The PDK used here is IHP SG13G2 with a modified .lib file: the timing, capacitance and power values were changed, while the .lef, .gds and wire RC files are unchanged. All results below are for the modified .lib, and differ from what the original PDK gives.

`src/rtl/control_sequencer_if.sv`:
```
// Bus bundle between the control sequencer and the datapath: fetch/decode
// inputs plus every strobe the sequencer issues.
interface control_sequencer_if;
   logic        run;
   logic        mem_ready;
   logic [31:0] IR;

   logic        PCout, Zlowout, Zhighout, MDRout;
   logic [15:0] Rout;
   logic        MARin, PCin, MDRin, IRin, Yin, HIin, LOin, Zin_low, Zin_high;
   logic [15:0] Rin;
   logic        IncPC, Read;
   logic [4:0]  alu_op;
   logic        halted, illegal;

   modport master (
      input  run, mem_ready, IR,
      output PCout, Zlowout, Zhighout, MDRout, Rout,
             MARin, PCin, MDRin, IRin, Yin, HIin, LOin, Zin_low, Zin_high, Rin,
             IncPC, Read, alu_op, halted, illegal
   );

   modport slave (
      output run, mem_ready, IR,
      input  PCout, Zlowout, Zhighout, MDRout, Rout,
             MARin, PCin, MDRin, IRin, Yin, HIin, LOin, Zin_low, Zin_high, Rin,
             IncPC, Read, alu_op, halted, illegal
   );
endinterface

```
`src/rtl/control_sequencer.sv`:
```
// Multi-cycle fetch/decode/execute sequencer issuing one-hot datapath strobes
// for ALU, unary, mul/div, nop and halt instructions.
module control_sequencer (
   input logic                   Clock,
   input logic                   clear,
   control_sequencer_if.master   bus
);

   typedef enum logic [3:0] {
      S_IDLE, S_T0, S_T1, S_T2, S_T3, S_T4, S_T5, S_T6, S_HALT
   } state_t;

   state_t state_q, state_d;
   logic   illegal_q, illegal_d;

   logic [4:0] opcode;
   logic [3:0] ra, rb, rc;
   logic       is_bin, is_un, is_md, is_nop, is_hlt;

   assign opcode = bus.IR[31:27];
   assign ra     = bus.IR[26:23];
   assign rb     = bus.IR[22:19];
   assign rc     = bus.IR[18:15];

   assign is_bin = (opcode >= 5'h03) && (opcode <= 5'h0A);
   assign is_un  = (opcode == 5'h11) || (opcode == 5'h12);
   assign is_md  = (opcode == 5'h0F) || (opcode == 5'h10);
   assign is_nop = (opcode == 5'h1B);
   assign is_hlt = (opcode == 5'h1C);

   always_ff @(posedge Clock) begin
      if (!clear) begin
         state_q   <= S_IDLE;
         illegal_q <= 1'b0;
      end else begin
         state_q   <= state_d;
         illegal_q <= illegal_d;
      end
   end

   always_comb begin
      state_d      = state_q;
      illegal_d    = illegal_q;
      bus.PCout    = 1'b0;
      bus.Zlowout  = 1'b0;
      bus.Zhighout = 1'b0;
      bus.MDRout   = 1'b0;
      bus.Rout     = '0;
      bus.MARin    = 1'b0;
      bus.PCin     = 1'b0;
      bus.MDRin    = 1'b0;
      bus.IRin     = 1'b0;
      bus.Yin      = 1'b0;
      bus.HIin     = 1'b0;
      bus.LOin     = 1'b0;
      bus.Zin_low  = 1'b0;
      bus.Zin_high = 1'b0;
      bus.Rin      = '0;
      bus.IncPC    = 1'b0;
      bus.Read     = 1'b0;
      bus.alu_op   = '0;
      bus.halted   = 1'b0;
      bus.illegal  = illegal_q;

      unique case (state_q)
         S_IDLE: begin
            if (bus.run) state_d = S_T0;
         end
         S_T0: begin
            bus.PCout   = 1'b1;
            bus.MARin   = 1'b1;
            bus.IncPC   = 1'b1;
            bus.Zin_low = 1'b1;
            bus.alu_op  = 5'h03;
            state_d     = S_T1;
         end
         S_T1: begin
            // PC is loaded only on the exit cycle so a memory wait cannot double-increment it
            bus.Zlowout = 1'b1;
            bus.Read    = 1'b1;
            bus.MDRin   = 1'b1;
            bus.PCin    = bus.mem_ready;
            if (bus.mem_ready) state_d = S_T2;
         end
         S_T2: begin
            bus.MDRout = 1'b1;
            bus.IRin   = 1'b1;
            state_d    = S_T3;
         end
         S_T3: begin
            if (is_nop) begin
               state_d = S_T0;
            end else if (is_hlt) begin
               state_d = S_HALT;
            end else if (is_bin || is_un || is_md) begin
               bus.Rout = 16'b1 << rb;
               bus.Yin  = 1'b1;
               state_d  = S_T4;
            end else begin
               illegal_d = 1'b1;
               state_d   = S_HALT;
            end
         end
         S_T4: begin
            // unary ops take their single operand from Y, so nothing drives the bus
            if (!is_un) bus.Rout = 16'b1 << rc;
            bus.alu_op   = opcode;
            bus.Zin_low  = 1'b1;
            bus.Zin_high = 1'b1;
            state_d      = S_T5;
         end
         S_T5: begin
            bus.Zlowout = 1'b1;
            if (is_md) begin
               bus.LOin = 1'b1;
               state_d  = S_T6;
            end else begin
               bus.Rin  = 16'b1 << ra;
               state_d  = S_T0;
            end
         end
         S_T6: begin
            bus.Zhighout = 1'b1;
            bus.HIin     = 1'b1;
            state_d      = S_T0;
         end
         S_HALT: begin
            bus.halted = 1'b1;
            if (bus.run) state_d = S_T0;
         end
         default: state_d = S_IDLE;
      endcase
   end

endmodule

```
`src/flat_wrapper.sv`:
```
// flat-port wrapper written by rule: the top's interface ports become plain ports
module control_sequencer_flat 
  (Clock, clear, bus_run, bus_mem_ready, bus_IR, bus_PCout, bus_Zlowout, bus_Zhighout, bus_MDRout, bus_Rout, bus_MARin, bus_PCin, bus_MDRin, bus_IRin, bus_Yin, bus_HIin, bus_LOin, bus_Zin_low, bus_Zin_high, bus_Rin, bus_IncPC, bus_Read, bus_alu_op, bus_halted, bus_illegal);
  control_sequencer_if bus_i ();
  input logic Clock;
  input logic clear;
  input wire logic [$bits(bus_i.run)-1:0] bus_run;
  input wire logic [$bits(bus_i.mem_ready)-1:0] bus_mem_ready;
  input wire logic [$bits(bus_i.IR)-1:0] bus_IR;
  output wire logic [$bits(bus_i.PCout)-1:0] bus_PCout;
  output wire logic [$bits(bus_i.Zlowout)-1:0] bus_Zlowout;
  output wire logic [$bits(bus_i.Zhighout)-1:0] bus_Zhighout;
  output wire logic [$bits(bus_i.MDRout)-1:0] bus_MDRout;
  output wire logic [$bits(bus_i.Rout)-1:0] bus_Rout;
  output wire logic [$bits(bus_i.MARin)-1:0] bus_MARin;
  output wire logic [$bits(bus_i.PCin)-1:0] bus_PCin;
  output wire logic [$bits(bus_i.MDRin)-1:0] bus_MDRin;
  output wire logic [$bits(bus_i.IRin)-1:0] bus_IRin;
  output wire logic [$bits(bus_i.Yin)-1:0] bus_Yin;
  output wire logic [$bits(bus_i.HIin)-1:0] bus_HIin;
  output wire logic [$bits(bus_i.LOin)-1:0] bus_LOin;
  output wire logic [$bits(bus_i.Zin_low)-1:0] bus_Zin_low;
  output wire logic [$bits(bus_i.Zin_high)-1:0] bus_Zin_high;
  output wire logic [$bits(bus_i.Rin)-1:0] bus_Rin;
  output wire logic [$bits(bus_i.IncPC)-1:0] bus_IncPC;
  output wire logic [$bits(bus_i.Read)-1:0] bus_Read;
  output wire logic [$bits(bus_i.alu_op)-1:0] bus_alu_op;
  output wire logic [$bits(bus_i.halted)-1:0] bus_halted;
  output wire logic [$bits(bus_i.illegal)-1:0] bus_illegal;
  assign bus_i.run = bus_run;
  assign bus_i.mem_ready = bus_mem_ready;
  assign bus_i.IR = bus_IR;
  assign bus_PCout = bus_i.PCout;
  assign bus_Zlowout = bus_i.Zlowout;
  assign bus_Zhighout = bus_i.Zhighout;
  assign bus_MDRout = bus_i.MDRout;
  assign bus_Rout = bus_i.Rout;
  assign bus_MARin = bus_i.MARin;
  assign bus_PCin = bus_i.PCin;
  assign bus_MDRin = bus_i.MDRin;
  assign bus_IRin = bus_i.IRin;
  assign bus_Yin = bus_i.Yin;
  assign bus_HIin = bus_i.HIin;
  assign bus_LOin = bus_i.LOin;
  assign bus_Zin_low = bus_i.Zin_low;
  assign bus_Zin_high = bus_i.Zin_high;
  assign bus_Rin = bus_i.Rin;
  assign bus_IncPC = bus_i.IncPC;
  assign bus_Read = bus_i.Read;
  assign bus_alu_op = bus_i.alu_op;
  assign bus_halted = bus_i.halted;
  assign bus_illegal = bus_i.illegal;
  control_sequencer u_core (.Clock(Clock), .clear(clear), .bus(bus_i));
endmodule
```
`config.mk`:
```
export PLATFORM = ihp-sg13g2
export DESIGN_NAME = control_sequencer_flat
export DESIGN_NICKNAME = d
export VERILOG_FILES = /design/src/rtl/control_sequencer_if.sv /design/src/rtl/control_sequencer.sv /design/src/flat_wrapper.sv
export SDC_FILE = /design/constraint.sdc
export NUM_CORES = 1
export LEC_CHECK = 0
export CAP_MARGIN = 20
export CELL_PAD_IN_SITES_DETAIL_PLACEMENT = 0
export CELL_PAD_IN_SITES_GLOBAL_PLACEMENT = 1
export CORE_MARGIN = 30
export CORE_UTILIZATION = 40
export CTS_BUF_LIST = sg13g2_buf_16
export DETAILED_ROUTE_END_ITERATION = 12
export DONT_BUFFER_PORTS = 1
export LIB_FILES = /design/modified/sg13g2_stdcell_typ_1p20V_25C.lib
export PLACE_DENSITY = 0.87
export SLEW_MARGIN = 30
export SYNTH_ARGS = -nofsm -noshare
export SYNTH_HDL_FRONTEND = slang
export SYNTH_SLANG_ARGS = --single-unit
```
`constraint.sdc`:
```
create_clock -name Clock -period 3.9 [get_ports Clock]
set_clock_uncertainty 0.05 [all_clocks]
set_input_delay 0.195 -clock Clock [delete_from_list [all_inputs] [get_ports Clock]]
set_output_delay 0.195 -clock Clock [all_outputs]
set_load 0.005 [all_outputs]
```
`ihp-sg13g2_excerpts/config.mk`:
```
# Excerpt of ihp-sg13g2/config.mk
# A value set with ?= is a default, which the design's own settings replace.
export DONT_USE_CELLS += \
sg13g2_lgcp_1 \
sg13g2_sighold \
sg13g2_slgcp_1 \
sg13g2_dfrbp_2
export MIN_ROUTING_LAYER    ?= Metal2
export MAX_ROUTING_LAYER    ?= Metal5
```
`ihp-sg13g2_excerpts/tech.lef`:
```
# Excerpt of ihp-sg13g2/lef/sg13g2_tech.lef
LAYER Metal2
  TYPE ROUTING ;
  DIRECTION VERTICAL ;
  PITCH 0.48 ;
  WIDTH 0.20 ;
END Metal2
LAYER Metal3
  TYPE ROUTING ;
  DIRECTION HORIZONTAL ;
  PITCH 0.42 ;
  WIDTH 0.20 ;
END Metal3
LAYER Metal4
  TYPE ROUTING ;
  DIRECTION VERTICAL ;
  PITCH 0.48 ;
  WIDTH 0.20 ;
END Metal4
LAYER Metal5
  TYPE ROUTING ;
  DIRECTION HORIZONTAL ;
  PITCH 0.42 ;
  WIDTH 0.20 ;
END Metal5
# Excerpt of ihp-sg13g2/lef/sg13g2_stdcell.lef
SITE CoreSite
  CLASS CORE ;
  SIZE 0.48 BY 3.78 ;
END CoreSite
```
`ihp-sg13g2_excerpts/setRC.tcl`:
```
# Excerpt of ihp-sg13g2/setRC.tcl
# Resistance in kohm and capacitance in pF, per um of wire. Final timing uses extracted values instead.
set_layer_rc -layer Metal2 -resistance 2.53519E-03 -capacitance 1.69121E-04
set_layer_rc -layer Metal3 -resistance 1.54329E-03 -capacitance 1.82832E-04
set_layer_rc -layer Metal4 -resistance 6.31424E-04 -capacitance 1.66454E-04
set_layer_rc -layer Metal5 -resistance 6.84051E-04 -capacitance 8.57431E-05
set_wire_rc -signal -resistance 2.07259E-03 -capacitance 1.73072E-04
set_wire_rc -clock -resistance 2.48603E-03 -capacitance 1.44812E-04
```
`ihp-sg13g2_excerpts/modified/cells.lib`:
```
/* Modified .lib (not the original IHP SG13G2 values) */
/* Excerpt of the modified library that the flow read. It holds, for a selection of cell families,
   the type with the most total area after synthesis of run 1. Some cells of the worst setup path
   after layout of run 1 are included. Delay tables are given for some arcs of that path, cut to the
   rows and columns near its slews and loads. The other tables are samples, cut to their first index
   points. Other cells, attributes and tables are omitted. */
/* /design/modified/sg13g2_stdcell_typ_1p20V_25C.lib (modified) */
library (sg13g2_stdcell_typ_1p20V_25C) {
  delay_model : table_lookup;
  capacitive_load_unit (1,pf);
  leakage_power_unit : "1pW";
  time_unit : "1ns";
  voltage_unit : "1V";
  nom_voltage : 1.2;
  power_lut_template (POWER_7x7ds1) {
    variable_1 : input_transition_time;
    variable_2 : total_output_net_capacitance;
  }
  lu_table_template (TIMING_DELAY_7x7ds1) {
    variable_1 : input_net_transition;
    variable_2 : total_output_net_capacitance;
  }
  power_lut_template (passive_POWER_7x1ds1) {
    variable_1 : input_transition_time;
  }
  cell (sg13g2_a21oi_1) {
    area : 9.072;
    cell_leakage_power : 200.335;
    pin (Y) {
      direction : "output";
      function : "!((A1*A2)+B1)";
      timing () {
        related_pin : "A1";
        timing_sense : negative_unate;
        timing_type : combinational;
        cell_rise (TIMING_DELAY_7x7ds1) {
          index_1 ("0.0186, 0.0966");
          index_2 ("0.001, 0.0234, 0.039");
          values ( \
            "0.0483175, 0.184064, 0.276798", \
            "0.0748272, 0.217497, 0.310668" \
          );
        }
      }
    }
    pin (A1) {
      direction : "input";
      capacitance : 0.00250155;
    }
    pin (A2) {
      direction : "input";
      capacitance : 0.00253108;
    }
    pin (B1) {
      direction : "input";
      capacitance : 0.00238898;
    }
  }
  cell (sg13g2_and2_1) {
    area : 9.072;
    cell_leakage_power : 177.517;
    pin (X) {
      direction : "output";
      function : "(A*B)";
      timing () {
        related_pin : "A";
        timing_sense : positive_unate;
        timing_type : combinational;
        cell_rise (TIMING_DELAY_7x7ds1) {
          index_1 ("0.0186, 0.0966");
          index_2 ("0.001, 0.0234");
          values ( \
            "0.0755791, 0.153993", \
            "0.112275, 0.191799" \
          );
        }
      }
    }
    pin (A) {
      direction : "input";
      capacitance : 0.00256799;
    }
    pin (B) {
      direction : "input";
      capacitance : 0.00256148;
    }
  }
  cell (sg13g2_buf_1) {
    area : 7.2576;
    pin (X) {
      direction : "output";
      function : "A";
      timing () {
        related_pin : "A";
        timing_sense : positive_unate;
        timing_type : combinational;
        cell_rise (TIMING_DELAY_7x7ds1) {
          index_1 ("0.0966, 0.174");
          index_2 ("0.001, 0.0234, 0.039");
          values ( \
            "0.13027, 0.234288, 0.302814", \
            "0.162947, 0.268123, 0.336519" \
          );
        }
      }
    }
    pin (A) {
      direction : "input";
      capacitance : 0.00212759;
    }
  }
  cell (sg13g2_buf_8) {
    area : 23.5872;
    cell_leakage_power : 755.032;
    pin (X) {
      direction : "output";
      function : "A";
    }
    pin (A) {
      direction : "input";
      capacitance : 0.00805183;
    }
  }
  cell (sg13g2_dfrbpq_1) {
    area : 48.9888;
    cell_leakage_power : 658.566;
    pin (Q) {
      direction : "output";
      function : "IQ";
      timing () {
        related_pin : "CLK";
        timing_sense : non_unate;
        timing_type : rising_edge;
        cell_rise (TIMING_DELAY_7x7ds1) {
          index_1 ("0.0186, 0.0966");
          index_2 ("0.001, 0.0234, 0.039, 0.0648");
          values ( \
            "0.182885, 0.259221, 0.3099, 0.393988", \
            "0.226843, 0.303851, 0.354667, 0.438336" \
          );
        }
      }
    }
    pin (CLK) {
      direction : "input";
      capacitance : 0.00335131;
      internal_power () {
        rise_power (passive_POWER_7x1ds1) {
          index_1 ("0.0186, 0.0966");
          values ( \
            "0.00784323, 0.00756895" \
          );
        }
      }
    }
    pin (D) {
      direction : "input";
      capacitance : 0.00171774;
    }
    pin (RESET_B) {
      direction : "input";
      capacitance : 0.00615486;
    }
    ff (IQ,IQN) {
      clear : "RESET_B'";
      clocked_on : "CLK";
      next_state : "D";
    }
  }
  cell (sg13g2_inv_1) {
    area : 5.4432;
    cell_leakage_power : 69.9336;
    pin (Y) {
      direction : "output";
      function : "!(A)";
      timing () {
        related_pin : "A";
        timing_sense : negative_unate;
        timing_type : combinational;
        cell_rise (TIMING_DELAY_7x7ds1) {
          index_1 ("0.0186, 0.0966");
          index_2 ("0.001, 0.0234");
          values ( \
            "0.0273511, 0.112913", \
            "0.0529784, 0.169414" \
          );
        }
      }
    }
    pin (A) {
      direction : "input";
      capacitance : 0.00326889;
    }
  }
  cell (sg13g2_nand2_1) {
    area : 7.2576;
    cell_leakage_power : 103.182;
    pin (Y) {
      direction : "output";
      function : "!(A*B)";
      internal_power () {
        related_pin : "B";
        rise_power (POWER_7x7ds1) {
          index_1 ("0.0186, 0.0966, 0.174");
          index_2 ("0.001, 0.0234, 0.039");
          values ( \
            "0.00220587, 0.00237271, 0.0023448", \
            "0.00203336, 0.00221878, 0.00222465", \
            "0.00216492, 0.00214904, 0.002191" \
          );
        }
      }
    }
    pin (A) {
      direction : "input";
      capacitance : 0.00360741;
    }
    pin (B) {
      direction : "input";
      capacitance : 0.00372265;
    }
  }
  cell (sg13g2_nand2b_2) {
    area : 14.5152;
    pin (Y) {
      direction : "output";
      function : "!(!A_N*B)";
      timing () {
        related_pin : "B";
        timing_sense : negative_unate;
        timing_type : combinational;
        cell_fall (TIMING_DELAY_7x7ds1) {
          index_1 ("0.0966, 0.174, 0.3294, 0.6408");
          index_2 ("0.001, 0.0468");
          values ( \
            "0.0835032, 0.293047", \
            "0.103619, 0.354759", \
            "0.130918, 0.451847", \
            "0.170416, 0.596849" \
          );
        }
      }
    }
    pin (A_N) {
      direction : "input";
      capacitance : 0.0027496;
    }
    pin (B) {
      direction : "input";
      capacitance : 0.00701958;
    }
  }
  cell (sg13g2_nor2_1) {
    area : 7.2576;
    cell_leakage_power : 110.288;
    pin (Y) {
      direction : "output";
      function : "!(A+B)";
      timing () {
        related_pin : "B";
        timing_sense : negative_unate;
        timing_type : combinational;
        cell_rise (TIMING_DELAY_7x7ds1) {
          index_1 ("0.174, 0.3294");
          index_2 ("0.001, 0.0234");
          values ( \
            "0.084809, 0.283739", \
            "0.105044, 0.353839" \
          );
        }
      }
    }
    pin (A) {
      direction : "input";
      capacitance : 0.00334475;
    }
    pin (B) {
      direction : "input";
      capacitance : 0.00321097;
    }
  }
  cell (sg13g2_o21ai_1) {
    area : 9.072;
    cell_leakage_power : 143.103;
    pin (Y) {
      direction : "output";
      function : "!((A1+A2)*B1)";
      timing () {
        related_pin : "A1";
        timing_sense : negative_unate;
        timing_type : combinational;
        cell_rise (TIMING_DELAY_7x7ds1) {
          index_1 ("0.0186, 0.0966, 0.174");
          index_2 ("0.001, 0.0234");
          values ( \
            "0.0808782, 0.270589", \
            "0.115371, 0.309799", \
            "0.1378, 0.343356" \
          );
        }
      }
      internal_power () {
        related_pin : "B1";
        rise_power (POWER_7x7ds1) {
          index_1 ("0.0186, 0.0966, 0.174");
          index_2 ("0.001, 0.0234");
          values ( \
            "0.0012946, 0.00168719", \
            "0.00117737, 0.00150676", \
            "0.00129071, 0.00139619" \
          );
        }
      }
    }
    pin (A1) {
      direction : "input";
      capacitance : 0.00316926;
    }
    pin (A2) {
      direction : "input";
      capacitance : 0.00314016;
    }
    pin (B1) {
      direction : "input";
      capacitance : 0.00301705;
    }
  }
  cell (sg13g2_or2_1) {
    area : 9.072;
    cell_leakage_power : 220.598;
    pin (X) {
      direction : "output";
      function : "(A+B)";
      timing () {
        related_pin : "A";
        timing_sense : positive_unate;
        timing_type : combinational;
        cell_rise (TIMING_DELAY_7x7ds1) {
          index_1 ("0.0186, 0.0966");
          index_2 ("0.001, 0.0234, 0.039");
          values ( \
            "0.0946961, 0.205533, 0.2785", \
            "0.157131, 0.268847, 0.341904" \
          );
        }
      }
    }
    pin (A) {
      direction : "input";
      capacitance : 0.00246875;
    }
    pin (B) {
      direction : "input";
      capacitance : 0.00229712;
    }
  }
  cell (sg13g2_tiehi) {
    area : 7.2576;
    cell_leakage_power : 108.003;
    pin (L_HI) {
      direction : "output";
      function : "1";
    }
  }
  cell (sg13g2_xor2_1) {
    area : 14.5152;
    cell_leakage_power : 419.535;
    pin (X) {
      direction : "output";
      function : "(A^B)";
      timing () {
        related_pin : "A";
        timing_sense : non_unate;
        timing_type : combinational;
        cell_rise (TIMING_DELAY_7x7ds1) {
          index_1 ("0.0186, 0.0966, 0.174");
          index_2 ("0.001, 0.0234, 0.039");
          values ( \
            "0.087502, 0.284094, 0.418739", \
            "0.130136, 0.333413, 0.468496", \
            "0.156226, 0.374929, 0.511143" \
          );
        }
      }
    }
    pin (A) {
      direction : "input";
      capacitance : 0.00568782;
    }
    pin (B) {
      direction : "input";
      capacitance : 0.00508425;
    }
  }
}
```
# results with the modified .lib
**Yosys cells after proc, flatten, opt, wreduce, memory -nomap -nowiden**

Index checks and enable logic that the tools add are counted.
Widths: inputs -> output; s select.

- Bits in registers: 5
- Bits of input ports: 36
- Output and inout port bits: 54
- Logic and storage cells: 67

- $lt $le $gt $ge: 2
- Equality and inequality tests: 16
- Shift operators: 3
- Muxes and demuxes: 30
- Bitwise logic cells: 3
- Reduce and logical (&&, ||, !) cells: 11

Operators by type and width:

| kind | count |
|---|---|
| $mux 16 | 6 |
| $shl 1x4->16 const A | 3 |
| $pmux 16 s2 | 1 |
| $pmux 4 s8 | 1 |
| $eq 5x5->1 const B | 5 |
| $mux 4 | 5 |
| $eq 4x3->1 const B | 4 |
| $mux 1 | 15 |
| $pmux 5 s2 | 1 |
| $eq 4x2->1 const B | 2 |
| $reduce_or 2->1 | 3 |
| $eq 5x4->1 const B | 1 |
| $ge 5x2->1 const B | 1 |
| $le 5x4->1 const B | 1 |
| $eq 4x1->1 const B | 1 |
| $eq 4x4->1 const B | 1 |
| $logic_not 4->1 | 1 |
| $logic_or 1x1->1 | 4 |
| $reduce_and 4->1 | 1 |
| $mux 3 | 1 |
| $not 1->1 | 3 |
| $ne 2x1->1 const B | 1 |
| $ne 2x2->1 const B | 1 |
| $reduce_and 2->1 | 1 |
| $logic_and 1x1->1 | 1 |

**Longest topological paths before layout**

Gate-level depths: netlist of run 1.

- Depth in word-level cells: 8
- Gate-level depth with buffers: 7
- Mapped depth without buffers: 6

**Worst setup path after synthesis of run 1**

OpenSTA, ideal clock, no wires.

- Path kind: register to output
- Start point: reg u_core.state_q[0]
- End point: out bus_Rout[11]
- Arrival: 1.389 ns
- Required time: 3.655 ns
- Path slack: 2.266 ns
- Cell stages (with the launch flop): 7
- Path buffers: 1
- Path through: dfrbpq_1 -> buf_8 -> nor2b_2 -> nand2_2 -> nor4_1 -> nand3_1 -> o21ai_1

- Longest elaborated chain between the ends: 2
- Elaborated cells on any way between the ends: 3
- Those cells by class: eq/ne (2); mux (1)

RTL lines:

| element | RTL line | text |
|---|---|---|
| start, declared | control_sequencer.sv:13 | `state_t state_q, state_d;` |
| start signal, assigned | control_sequencer.sv:36 | `state_q <= state_d;` |
| $eq 4x3->1 | control_sequencer.sv:65 | `unique case (state_q)` |
| $pmux 16 s2 (*) | control_sequencer.sv:65 |  |
| end, declared | flat_wrapper.sv:14 | `output wire logic [$bits(bus_i.Rout)-1:0] bus_Rout;` |

Every way passes the cells marked *; elsewhere a longest branch is shown, timed or not.

**Worst setup path after layout of run 1**

- Start point: reg u_core.state_q[1]
- End point: out bus_Rin[13]

- Longest elaborated chain between the ends: 2

RTL lines:

| element | RTL line | text |
|---|---|---|
| $eq 4x3->1 | control_sequencer.sv:65 |  |
| $mux 16 | control_sequencer.sv:65 |  |
| end, declared | flat_wrapper.sv:24 | `output wire logic [$bits(bus_i.Rin)-1:0] bus_Rin;` |

No other way between the ends.

**Use of the excerpt's cells after synthesis of run 1**

Instances and area:

| cell type | count | area (µm²) |
|---|---|---|
| dfrbpq_1 | 5 | 244.9 |
| o21ai_1 | 22 | 199.6 |
| nand2_1 | 27 | 196.0 |
| nor2_1 | 27 | 196.0 |
| a21oi_1 | 9 | 81.6 |
| inv_1 | 14 | 76.2 |
| and2_1 | 7 | 63.5 |
| buf_8 | 2 | 47.2 |
| buf_1 | 6 | 43.5 |
| xor2_1 | 2 | 29.0 |
| or2_1 | 3 | 27.2 |
| nand2b_2 | 1 | 14.5 |
| tiehi | 1 | 7.3 |
| types not in the excerpt (19) | 68 | 709.4 |
| total | 194 | 1,935.9 |

**Worst setup path after layout of run 1, arc by arc**

With extracted wires. A load is pins plus wire; the timer also models wire resistance, so a delay can differ from the table's value at that load.

- Path kind: register to output
- Launch clock arrival: 0.1910 ns

Arc by arc:

| cell type | timing arc | edge in and out | wire delay to the input (ns) | input slew (ns) | output load (pF) | cell delay (ns) | output arrival (ns) |
|---|---|---|---|---|---|---|---|
| dfrbpq_1 | CLK -> Q | rise -> rise | 0.0000 | 0.0289 | 0.0295 | 0.2846 | 0.4756 |
| buf_1 | A -> X | rise -> rise | 0.0005 | 0.1465 | 0.0347 | 0.3052 | 0.7813 |
| nand2b_2 | B -> Y | rise -> fall | 0.0006 | 0.2312 | 0.0231 | 0.2471 | 1.0290 |
| nor2_1 | B -> Y | fall -> rise | 0.0001 | 0.1949 | 0.0082 | 0.1535 | 1.1826 |
| nand2_1 | B -> Y | rise -> fall | 0.0001 | 0.1307 | 0.0103 | 0.1939 | 1.3766 |
| nor4_1 | D -> Y | fall -> rise | 0.0001 | 0.1645 | 0.0167 | 0.3683 | 1.7449 |
| nor2b_1 | B_N -> Y | rise -> rise | 0.0001 | 0.4091 | 0.0109 | 0.2727 | 2.0177 |

- Arrival: 2.0179 ns
- Required time: 3.6550 ns
- Path slack: 1.6371 ns

# results with the modified .lib
==> results of run 1 <==
==> worst max-delay path by stage <==
stage | cells after the start | from | to
after floorplan | 6 | u_core.state_q[0]$_SDFFE_PN0P_ | bus_Rout[11]
after global placement | 6 | u_core.state_q[1]$_SDFFE_PN0P_ | bus_Rin[13]
after detailed placement | 6 | u_core.state_q[1]$_SDFFE_PN0P_ | bus_Rin[13]
after CTS | 6 | u_core.state_q[1]$_SDFFE_PN0P_ | bus_Rin[13]
after global routing | 6 | u_core.state_q[1]$_SDFFE_PN0P_ | bus_Rin[13]
final | 6 | u_core.state_q[1]$_SDFFE_PN0P_ | bus_Rin[13]
==> power by group <==
| part | internal [µW] | total, µW | switching (µW) |
|---|---|---|---|
| clock | 144 | 169 | 25.0 |
| combinational | 18.4 | 53.6 | 35.2 |
| sequential | 53.5 | 56.9 | 3.42 |
| total | 215 | 279 | 63.7 |
==> sequential cells by signal (all words and copies together) (netlist names) <==
name,count
u_core.bus.illegal,1
u_core.state_q,4
==> stage by stage <==
step	util [%]	power (µW)	hold WS (ns)	area [µm²]	std cells
after floorplan	-	109	0.247	1970	198
after global placement	39.9	111	0.252	1880	192
after detailed placement	39.9	111	0.258	1880	192
after CTS	42.9	281	0.0502	2020	196
after global routing	42.9	291	0.0495	2020	196
final	42.9	279	0.0541	2020	196
==> metal layers <==
metal   global-route usage, %  up-vias
Metal3                   7.03       13
Metal4                 0.0285        0
Metal5                      0        -
Metal1                      -      646
Metal2                   11.6      555
==> synthesized netlist by cell type, types with 2 or more instances <==
master / count
nand2b_1: 10
nand4_1: 5
nor3_1: 4
nand3_1: 10
nand2_2: 2
inv_1: 14
and2_1: 7
or2_1: 3
o21ai_1: 22
a21o_1: 2
dfrbpq_1: 5
a21oi_1: 9
a221oi_1: 2
nor2_1: 27
xor2_1: 2
buf_1: 6
nand2_1: 27
buf_8: 2
buf_2: 2
nor2b_1: 14
and3_1: 3
a22oi_1: 2
nor4_1: 5
==> kinds of logic (layout without fill, tap and decap cells) <==
group / Yosys count / in the layout / share of synthesized area, %
simple gates: 123 / 123 / 56.1
compound gates: 37 / 37 / 18.5
buf+inv: 26 / 24 / 10.9
other cells: 1 / 5 / 0.375
xor+xnor: 2 / 2 / 1.50
flops: 5 / 5 / 12.7
==> final cells by class <==
type	count	share of cell area (%)
Clock buffer	3	6.74
Clock inverter	1	0.270
Inverter	15	4.31
Multi-Input combinational cell	162	73.0
Sequential cell	5	12.1
Tie cell	5	1.80
Timing Repair Buffer	5	1.80
==> critical path: cells and delay by family (launching register included) <==
| kind | cells | cell delay (ns) |
|---|---|---|
| DFF | 1 | 0.28 |
| buffers and inverters | 1 | 0.31 |
| and+or+nand+nor | 5 | 1.23 |
==> metrics.md, run 1 <==
| Metric | Value |
|---|---|
| I/O pin total | `90` |
| Crit path cell chain | `buf_1 > nand2b_2 > nor2_1 > nand2_1 > nor4_1 > nor2b_1` |
| # fillers | `323` |
| WHS Endpoint | `u_core.bus.illegal$_SDFFE_PN0P_` |
| Ant diodes | `0` |
| Post-CTS setup repair buffer count | `0` |
| Post-synth cell types | `32` |
| Vias after detailed routing | `1214` |
| Multi-input logic area | `1470 µm²` |
| Post-Place Setup Slack | `1.84 ns` |
| Top-area cell type share of the netlist area | `12.7%` |
| Residual DRC | `0` |
| Antenna violations before repair | `0` |
| Max Buffers Root-to-Sink | `2` |
| CP startpoint kind | `flop` |
| Critical path capture point type | `primary output` |
| Critical R2R Launch | `u_core.state_q[2]$_SDFFE_PN0P_` |
| DR WL Metal3 | `2460 µm` |
| Worst Path Arrival | `2.02 ns` |
| Syn_area_per_cell | `9.98 µm²` |
| Vias per cell | `6.19` |
| DR WL Metal4 | `63 µm` |
| Cell count after synthesis | `194` |
| Seq/Total Area, Yosys | `12.7%` |
| P&R area growth vs syn | `4.31%` |
| Highest metal used | `Metal4` |
| CTS sink count | `5` |
| Leading cell types in the layout, fill and taps excluded | `nand2_1, nor2_1, o21ai_1` |
| Critical-path top delay cell | `nor4_1` |
| Setup Crit Path Kind | `flop to primary output` |
| Root Buffer | `buf_16` |
| Leak Pwr | `0.305 µW` |
| WP data required | `3.65 ns` |
| Rows | `18` |
| RSZ-0062 raised after global routing | `no` |
| Nets@finish | `233` |
| Max Cap Violations | `0` |
| Drt pass-1 iters | `4` |
| F_max | `442 MHz` |
| Crit-path max FO | `6` |
| Crit share post-route | `58.0%` |
| Routed Antenna Nets | `0` |
| Metal2 wire length | `3220 µm` |
| Status | `finished clean` |
| R2R Path End | `u_core.bus.illegal$_SDFFE_PN0P_` |
| Top post-synthesis cells by area | `dfrbpq_1, o21ai_1, nand2_1` |
| Final setup vio count | `0` |
| Worst slew margin | `81.1%` |
| FF+latch area | `245 µm²` |
| Max-slew violation count | `0` |
| Die H | `130 µm` |
| Worst path max stage delay | `0.37 ns` |
| Cts bufs inserted | `3` |
| Post-synthesis register bit count | `5` |
| Detailed Route WL | `5740 µm` |
| Synthesized area | `1940 µm²` |
| PwrDens | `138 nW/µm²` |
| Cell depth of the worst min-delay path | `1` |
| H-tree levels | `1` |
| Worst R2R Setup Slack | `2.51 ns` |
| Hold Crit Class | `primary input to flop` |
| Hold_buf cts | `0` |
| Port Buffers | `0` |
| Post-CTS sizing | `0` |
| Peak supply drop | `1890 µV` |
| Clk Latency, worst-skew pair | `0.19 ns` |
| Clock slew seen by the registers of the worst setup and hold paths | `0.03 ns` |
| DRT iter0 DRCs | `99` |
| Tot GR Track Use | `4.52%` |
| Crit path time final | `2.26 ns` |
| Startpoint of the worst hold path | `clear` |
| First-pass GRT wire length | `7990 µm` |
| Grt ovf | `0` |
| Top cell type by total area after synthesis | `dfrbpq_1` |
| Final HPWL DP | `5030 µm` |
| Placeable Area | `4700 µm²` |
| Setup WS post-layout | `1.64 ns` |
| Setup tns final | `0 ns` |
| Worst reg-to-reg path cell count | `5` |
| Final number of hold-violating endpoints | `0` |
| Max-fanout violation count | `0` |
| YS warnings | `1` |
| Die Wd | `130 µm` |
| Measured slew at the worst slew-check pin | `0.475 ns` |
| Ys flop type | `dfrbpq_1` |
| Die footprint | `16800 µm²` |
| Layout cell share with drive strength beyond 1 | `4.59%` |
| Initial Utilization | `41.2%` |
| Largest net degree at the start of global routing | `9` |
| CTS tree | `built` |
| Num tapcells | `0` |
| Gp weighted congestion | `0.538` |
| Vias in the first global route | `1111` |
| Wire per inst | `29.3 µm` |
(Power assumes the default switching activity.)
==> inputs of run 2 (changes only) <==
CORE_UTILIZATION = 38   (was 40)
PLACE_DENSITY = 0.86   (was 0.87)
clock period = 2 ns   (was 3.9 ns; I/O delays follow)
# results with the modified .lib
==> run 2 against run 1 <==
Net effect: critical path depth decreased by 1; final area increased by 6.7%; routed wire length increased by 3.9%; largest power group unchanged; non-clock buffer count increased by 11; first-iteration DRC count decreased by 27%; flip-flop and latch count unchanged; cell count increased by 5.6%; highest routed layer unchanged; combinational power increased by 110%; utilization increased by 1.7 points; sequential power increased by 100%.
==> metrics.md, run 2 (synthesis gave the netlist of run 1 again) <==
| Metric | Value |
|---|---|
| Status | `finished clean` |
| Initial Utilization | `40.1%` |
| Top Usage Layer GRT | `Metal2` |
| Antenna violations before repair | `0` |
| PwrDens | `257 nW/µm²` |
| Most Frequent Cell on Critical Path | `nor2_1` |
| P&R area growth vs syn | `11.3%` |
| Peak supply drop | `8130 µV` |
| Cell depth of the worst min-delay path | `2` |
| Final HPWL DP | `5150 µm` |
| Core Util, Final | `44.6%` |
| I/O pin total | `90` |
| Leak Pwr | `0.294 µW` |
| Routed Antenna Nets | `0` |
| Gp weighted congestion | `0.551` |
| Worst reg-to-reg path cell count | `6` |
| First-pass GRT wire length | `8290 µm` |
| Crit-path max FO | `8` |
| Stages on the worst setup path | `5` |
| Root Buffer | `buf_16` |
| Worst Path Arrival | `1.77 ns` |
| Die footprint | `17300 µm²` |
| Tot GR Track Use | `4.36%` |
| Clk Latency, worst-skew pair | `0.19 ns` |
| Num tapcells | `0` |
| Crit path cell chain | `nand2b_2 > nor2_1 > nand2_2 > or4_1 > nor2_1` |
| Max reg flops | `4` |
| Residual DRC | `0` |
| Leading cell types in the layout, fill and taps excluded | `nor2_1, nand2_1, o21ai_1` |
| Crit share post-route | `95.8%` |
| GR Util Metal2 | `10.4%` |
| Max-fanout violation count | `0` |
| Grt ovf | `0` |
| Final number of hold-violating endpoints | `0` |
| Metal4 Use GR | `0%` |
| Port Buffers | `0` |
| CTS sink count | `5` |
| Measured slew at the worst slew-check pin | `0.471 ns` |
| Buffers plus inverters on the worst setup path | `0` |
| Final setup vio count | `0` |
| Most common cell after layout, fill and taps aside | `nor2_1` |
| Total power | `555 µW` |
| Ant diodes | `0` |
| Max Cap Violations | `0` |
| F_max | `522 MHz` |
| CTS tree | `built` |
| Largest Register | `u_core.state_q` |
| H-tree levels | `1` |
| Detailed Route WL | `5960 µm` |
| Vias after detailed routing | `1249` |
| Placeable Area | `4830 µm²` |
| Final non-filler cell total | `207` |
| Max-slew violation count | `0` |
| Nets@finish | `244` |
| Max Buffers Root-to-Sink | `2` |
| Die H | `131 µm` |
| Worst path max stage delay | `0.47 ns` |
| Dpl cells | `192` |
| Vias in the first global route | `1182` |
| Layout cell share with drive strength beyond 1 | `8.70%` |
| DRT iter0 DRCs | `72` |
| Clock slew seen by the registers of the worst setup and hold paths | `0.03 ns` |
| Rows | `18` |
| Largest net degree at the start of global routing | `9` |
| Drt pass-1 iters | `4` |
| Wire per inst | `28.8 µm` |
| Vias per cell | `6.03` |
| CP startpoint kind | `flop` |
| Critical path capture point type | `primary output` |
| Cts bufs inserted | `3` |
| GR Util Metal3 | `7.37%` |
| WP data required | `1.85 ns` |
| Hold Crit Class | `primary input to flop` |
| RSZ-0062 raised after global routing | `yes` |
| Setup Crit Path Kind | `flop to primary output` |
| Setup WS post-layout | `0.0843 ns` |
| Crit path time final | `1.92 ns` |
| Cell family with most CP delay | `simple AND/OR/NAND/NOR gates` |
| Worst slew margin | `81.2%` |
| Critical-path top delay cell | `or4_1` |
| Die Wd | `131 µm` |
| Post-Place Setup Slack | `0.225 ns` |
-- run 2: changes by cell type in the layout (fill, tap and decap cells not counted), sizes merged --
| cell | previous run | this run |
|---|---|---|
| dlygate4sd3 | 0 | 1 |
| buf | 8 | 18 |
-- run 2: metal layers --
layer | up-vias | wire length [µm]
Metal4 | 0 | 27
Metal3 | 6 | 2690
Metal1 | 673 | -
Metal2 | 570 | 3240
Metal5 | - | 0
-- run 2: layout make-up --
type	count	area [µm²]
Timing Repair Buffer	16	132
Sequential cell	5	245
Inverter	15	87.1
Clock inverter	1	5.44
Tie cell	5	36.3
Clock buffer	3	136
Multi-Input combinational cell	162	1510
Fill cell	352	2680
-- run 2: power breakdown --
group	internal (µW)	switching, µW	total, µW
logic	41.3	70.1	111
clock network	280	49.2	329
registers	104	9.85	114
total	425	129	555
-- run 2: worst register-to-register path, stage delays in order (launching register included) --
cell,delay (ns)
dfrbpq_1,0.29
buf_2,0.22
nor4_2,0.28
buf_1,0.21
o21ai_1,0.07
o21ai_1,0.13
and2_1,0.12
-- run 2: path summary, 6_finish.rpt --
path                            slack (ns)                         endpoint                      startpoint
worst min register to register        0.42   u_core.state_q[1]$_SDFFE_PN0P_  u_core.state_q[0]$_SDFFE_PN0P_
worst max register to register        0.49  u_core.bus.illegal$_SDFFE_PN0P_  u_core.state_q[1]$_SDFFE_PN0P_
worst min-delay path                  0.02   u_core.state_q[3]$_SDFFE_PN0P_                           clear
worst max-delay path                  0.08                       bus_Rin[4]  u_core.state_q[3]$_SDFFE_PN0P_
-- run 2: repair_timing --
action / 4_1_cts / 5_1_grt
endpoints found under the setup margin: 0 / 32
hold endpoints to repair: 3 / 0
setup buffers: 0 / 10
resized for setup: 0 / 7
hold buffers: 1 / 0
-- run 2: through the flow --
stage          area [µm²]  TNS, ns  hold slack [ns]
5_1_grt              2160   -0.183           0.0359
3_3_place_gp         1880        0            0.157
6_report             2160        0           0.0174
2_1_floorplan        1970        0            0.152
3_5_place_dp         1880        0            0.159
4_1_cts              2040        0          0.00960
==> inputs of run 3 (changes only) <==
CELL_PAD_IN_SITES_DETAIL_PLACEMENT = not set   (was 0)
CELL_PAD_IN_SITES_GLOBAL_PLACEMENT = not set   (was 1)
CORE_UTILIZATION = 40   (was 38)
PLACE_DENSITY = 0.66   (was 0.86)
# results with the modified .lib
==> run 3 against run 2 <==
Net effect: combinational power is essentially flat; clock power shrank 1%; worst hold slack gained 0.00097 ns; via count grew 0.40%; sequential share of layout area grew 0.22 points; utilization grew 0.70 points; register-to-register slack gained 0.19 ns; final area shrank 1.2%; critical path depth is the same; die area shrank 2.7%; count of clock-buffer cells in the layout is the same; critical endpoint is now bus_Rin[8]; largest cell class unchanged; largest power group unchanged; highest routed layer unchanged.
==> metrics.md, run 3 (synthesis gave the netlist of run 1 again) <==
| Metric | Value |
|---|---|
| Status | `finished clean` |
| FF+latch area | `247 µm²` |
| Crit-path max FO | `8` |
| Switching share of power | `22.8%` |
| Die H | `130 µm` |
| I/O pin total | `90` |
| Routed Antenna Nets | `0` |
| Largest Register | `u_core.state_q` |
| Multi-input logic area | `1530 µm²` |
| Wire per inst | `28.9 µm` |
| Clk Latency, worst-skew pair | `0.19 ns` |
| Clock power frac | `59.3%` |
| Num tapcells | `0` |
| Buffers plus inverters on the worst setup path | `0` |
| # fillers | `314` |
| Root Buffer | `buf_16` |
| Crit path from | `u_core.state_q[3]$_SDFFE_PN0P_` |
| CTS tree | `built` |
| Vias after detailed routing | `1254` |
| Measured slew at the worst slew-check pin | `0.388 ns` |
| Leading cell types in the layout, fill and taps excluded | `nand2_1, nor2_1, o21ai_1` |
| Internal power | `423 µW` |
| Hold Crit Class | `primary input to flop` |
| Nets@finish | `239` |
| Detailed Route WL | `5840 µm` |
| Sequential power share | `20.8%` |
| Final HPWL DP | `5030 µm` |
| Drt pass-1 iters | `4` |
| Max Cap Violations | `0` |
| Cell family with most CP delay | `simple AND/OR/NAND/NOR gates` |
| Largest net degree at the start of global routing | `9` |
| Gp weighted congestion | `0.541` |
| Setup Crit Path Kind | `flop to primary output` |
| Most common cell after layout, fill and taps aside | `nand2_1` |
| Residual DRC | `0` |
| Final number of hold-violating endpoints | `0` |
| Crit path cell chain | `nand2b_2 > nor2_2 > nand2_2 > or4_1 > nor2_2` |
| Antenna violations before repair | `0` |
| PwrDens | `257 nW/µm²` |
| Setup tns final | `0 ns` |
| Hold_ws | `0.0184 ns` |
| Rows | `18` |
| Port Buffers | `0` |
| Max reg flops | `4` |
| Tot GR Track Use | `4.52%` |
| Critical-path top delay cell | `or4_1` |
| Vias in the first global route | `1186` |
| Layout cell share with drive strength beyond 1 | `9.90%` |
| Max-slew violation count | `0` |
| Crit path time final | `1.88 ns` |
| Finished Cell Area | `2130 µm²` |
| Initial Utilization | `41.2%` |
| P&R area growth vs syn | `10.0%` |
| Worst slew margin | `84.5%` |
| Leak Pwr | `0.291 µW` |
| Startpoint of the worst hold path | `clear` |
| H-tree levels | `1` |
| CTS sink count | `5` |
| Cell area after placement | `1880 µm²` |
| Final setup vio count | `0` |
| F_max | `531 MHz` |
| DRT iter0 DRCs | `93` |
| Max-fanout violation count | `0` |
| Post-Place Setup Slack | `0.215 ns` |
| Cts bufs inserted | `3` |
| Core Util, Final | `45.3%` |
| WP data required | `1.85 ns` |
| Die Wd | `130 µm` |
| Peak supply drop | `2210 µV` |
| Vias per cell | `6.21` |
| Placeable Area | `4700 µm²` |
| CP startpoint kind | `flop` |
| Ant diodes | `0` |
| Worst Path Arrival | `1.73 ns` |
| Max Buffers Root-to-Sink | `2` |
| Grt ovf | `0` |
| Worst path max stage delay | `0.54 ns` |
| Most Frequent Cell on Critical Path | `nor2_2` |
| Critical R2R Launch | `u_core.state_q[2]$_SDFFE_PN0P_` |
| Clock slew seen by the registers of the worst setup and hold paths | `0.03 ns` |
| Setup WS post-layout | `0.116 ns` |
| First-pass GRT wire length | `8020 µm` |
| Die footprint | `16800 µm²` |
| Comb pwr share | `19.9%` |
| Crit share post-route | `94.2%` |
| Critical path capture point type | `primary output` |
| NetSw | `125 µW` |
## run 3: cell count changes in the layout (fill, tap and decap cells not counted)
cell,previous run,this run
nor2_1,27,23
buf_2,4,1
dfrbpq_1,5,4
dfrbpq_2,0,1
buf_1,11,9
nor2_2,0,4
## run 3: worst register-to-register path, stage delays in order (launching register included)
cell      delay, ns
dfrbpq_1       0.27
inv_1          0.19
nor4_2         0.31
o21ai_1        0.11
o21ai_1        0.14
and2_1         0.13
## run 3: repair_timing
action | CTS | global route
resized for setup | 1 | 9
hold endpoints to repair | 3 | 0
setup endpoints to repair | 1 | 21
pin swaps | 0 | 3
setup buffers | 0 | 5
hold buffers | 1 | 0
## run 3: per-layer routing
layer / vias to the layer above / wire length, µm / GRT usage, %
Metal5: - / 0 / 0
Metal4: 0 / 86 / 0
Metal3: 19 / 2470 / 7.07
Metal2: 574 / 3280 / 11.5
Metal1: 661 / - / -
## run 3: stage by stage
step	total power [µW]	std cells
2_1_floorplan	213	198
3_5_place_dp	218	192
6_report	548	202
4_1_cts	547	197
5_1_grt	570	202
3_3_place_gp	216	192
## run 3: power by group through the flow
stage                     Clock, µW  Combinational [µW]  Sequential [µW]
after floorplan                   0                 105              108
after global placement            0                 102              114
after detailed placement          0                 103              115
after CTS                       327                 106              114
after global routing            333                 123              115
final                           325                 109              114
## run 3: worst paths after layout
path                                                   endpoint  slack [ns]  depth (start not counted)
worst min register to register   u_core.state_q[3]$_SDFFE_PN0P_        0.42                          2
worst min-delay path             u_core.state_q[3]$_SDFFE_PN0P_        0.02                          2
worst max register to register  u_core.bus.illegal$_SDFFE_PN0P_        0.68                          5
worst max-delay path                                 bus_Rin[8]        0.12                          5
## run 3: cell type report
cell class / count / area share, %
tie: 5 / 1.70
clock inverter: 1 / 0.256
inverter: 15 / 4.09
timing repair buffer: 11 / 4.26
sequential: 5 / 11.6
multi-input combinational: 162 / 71.7
clock buffer: 3 / 6.39
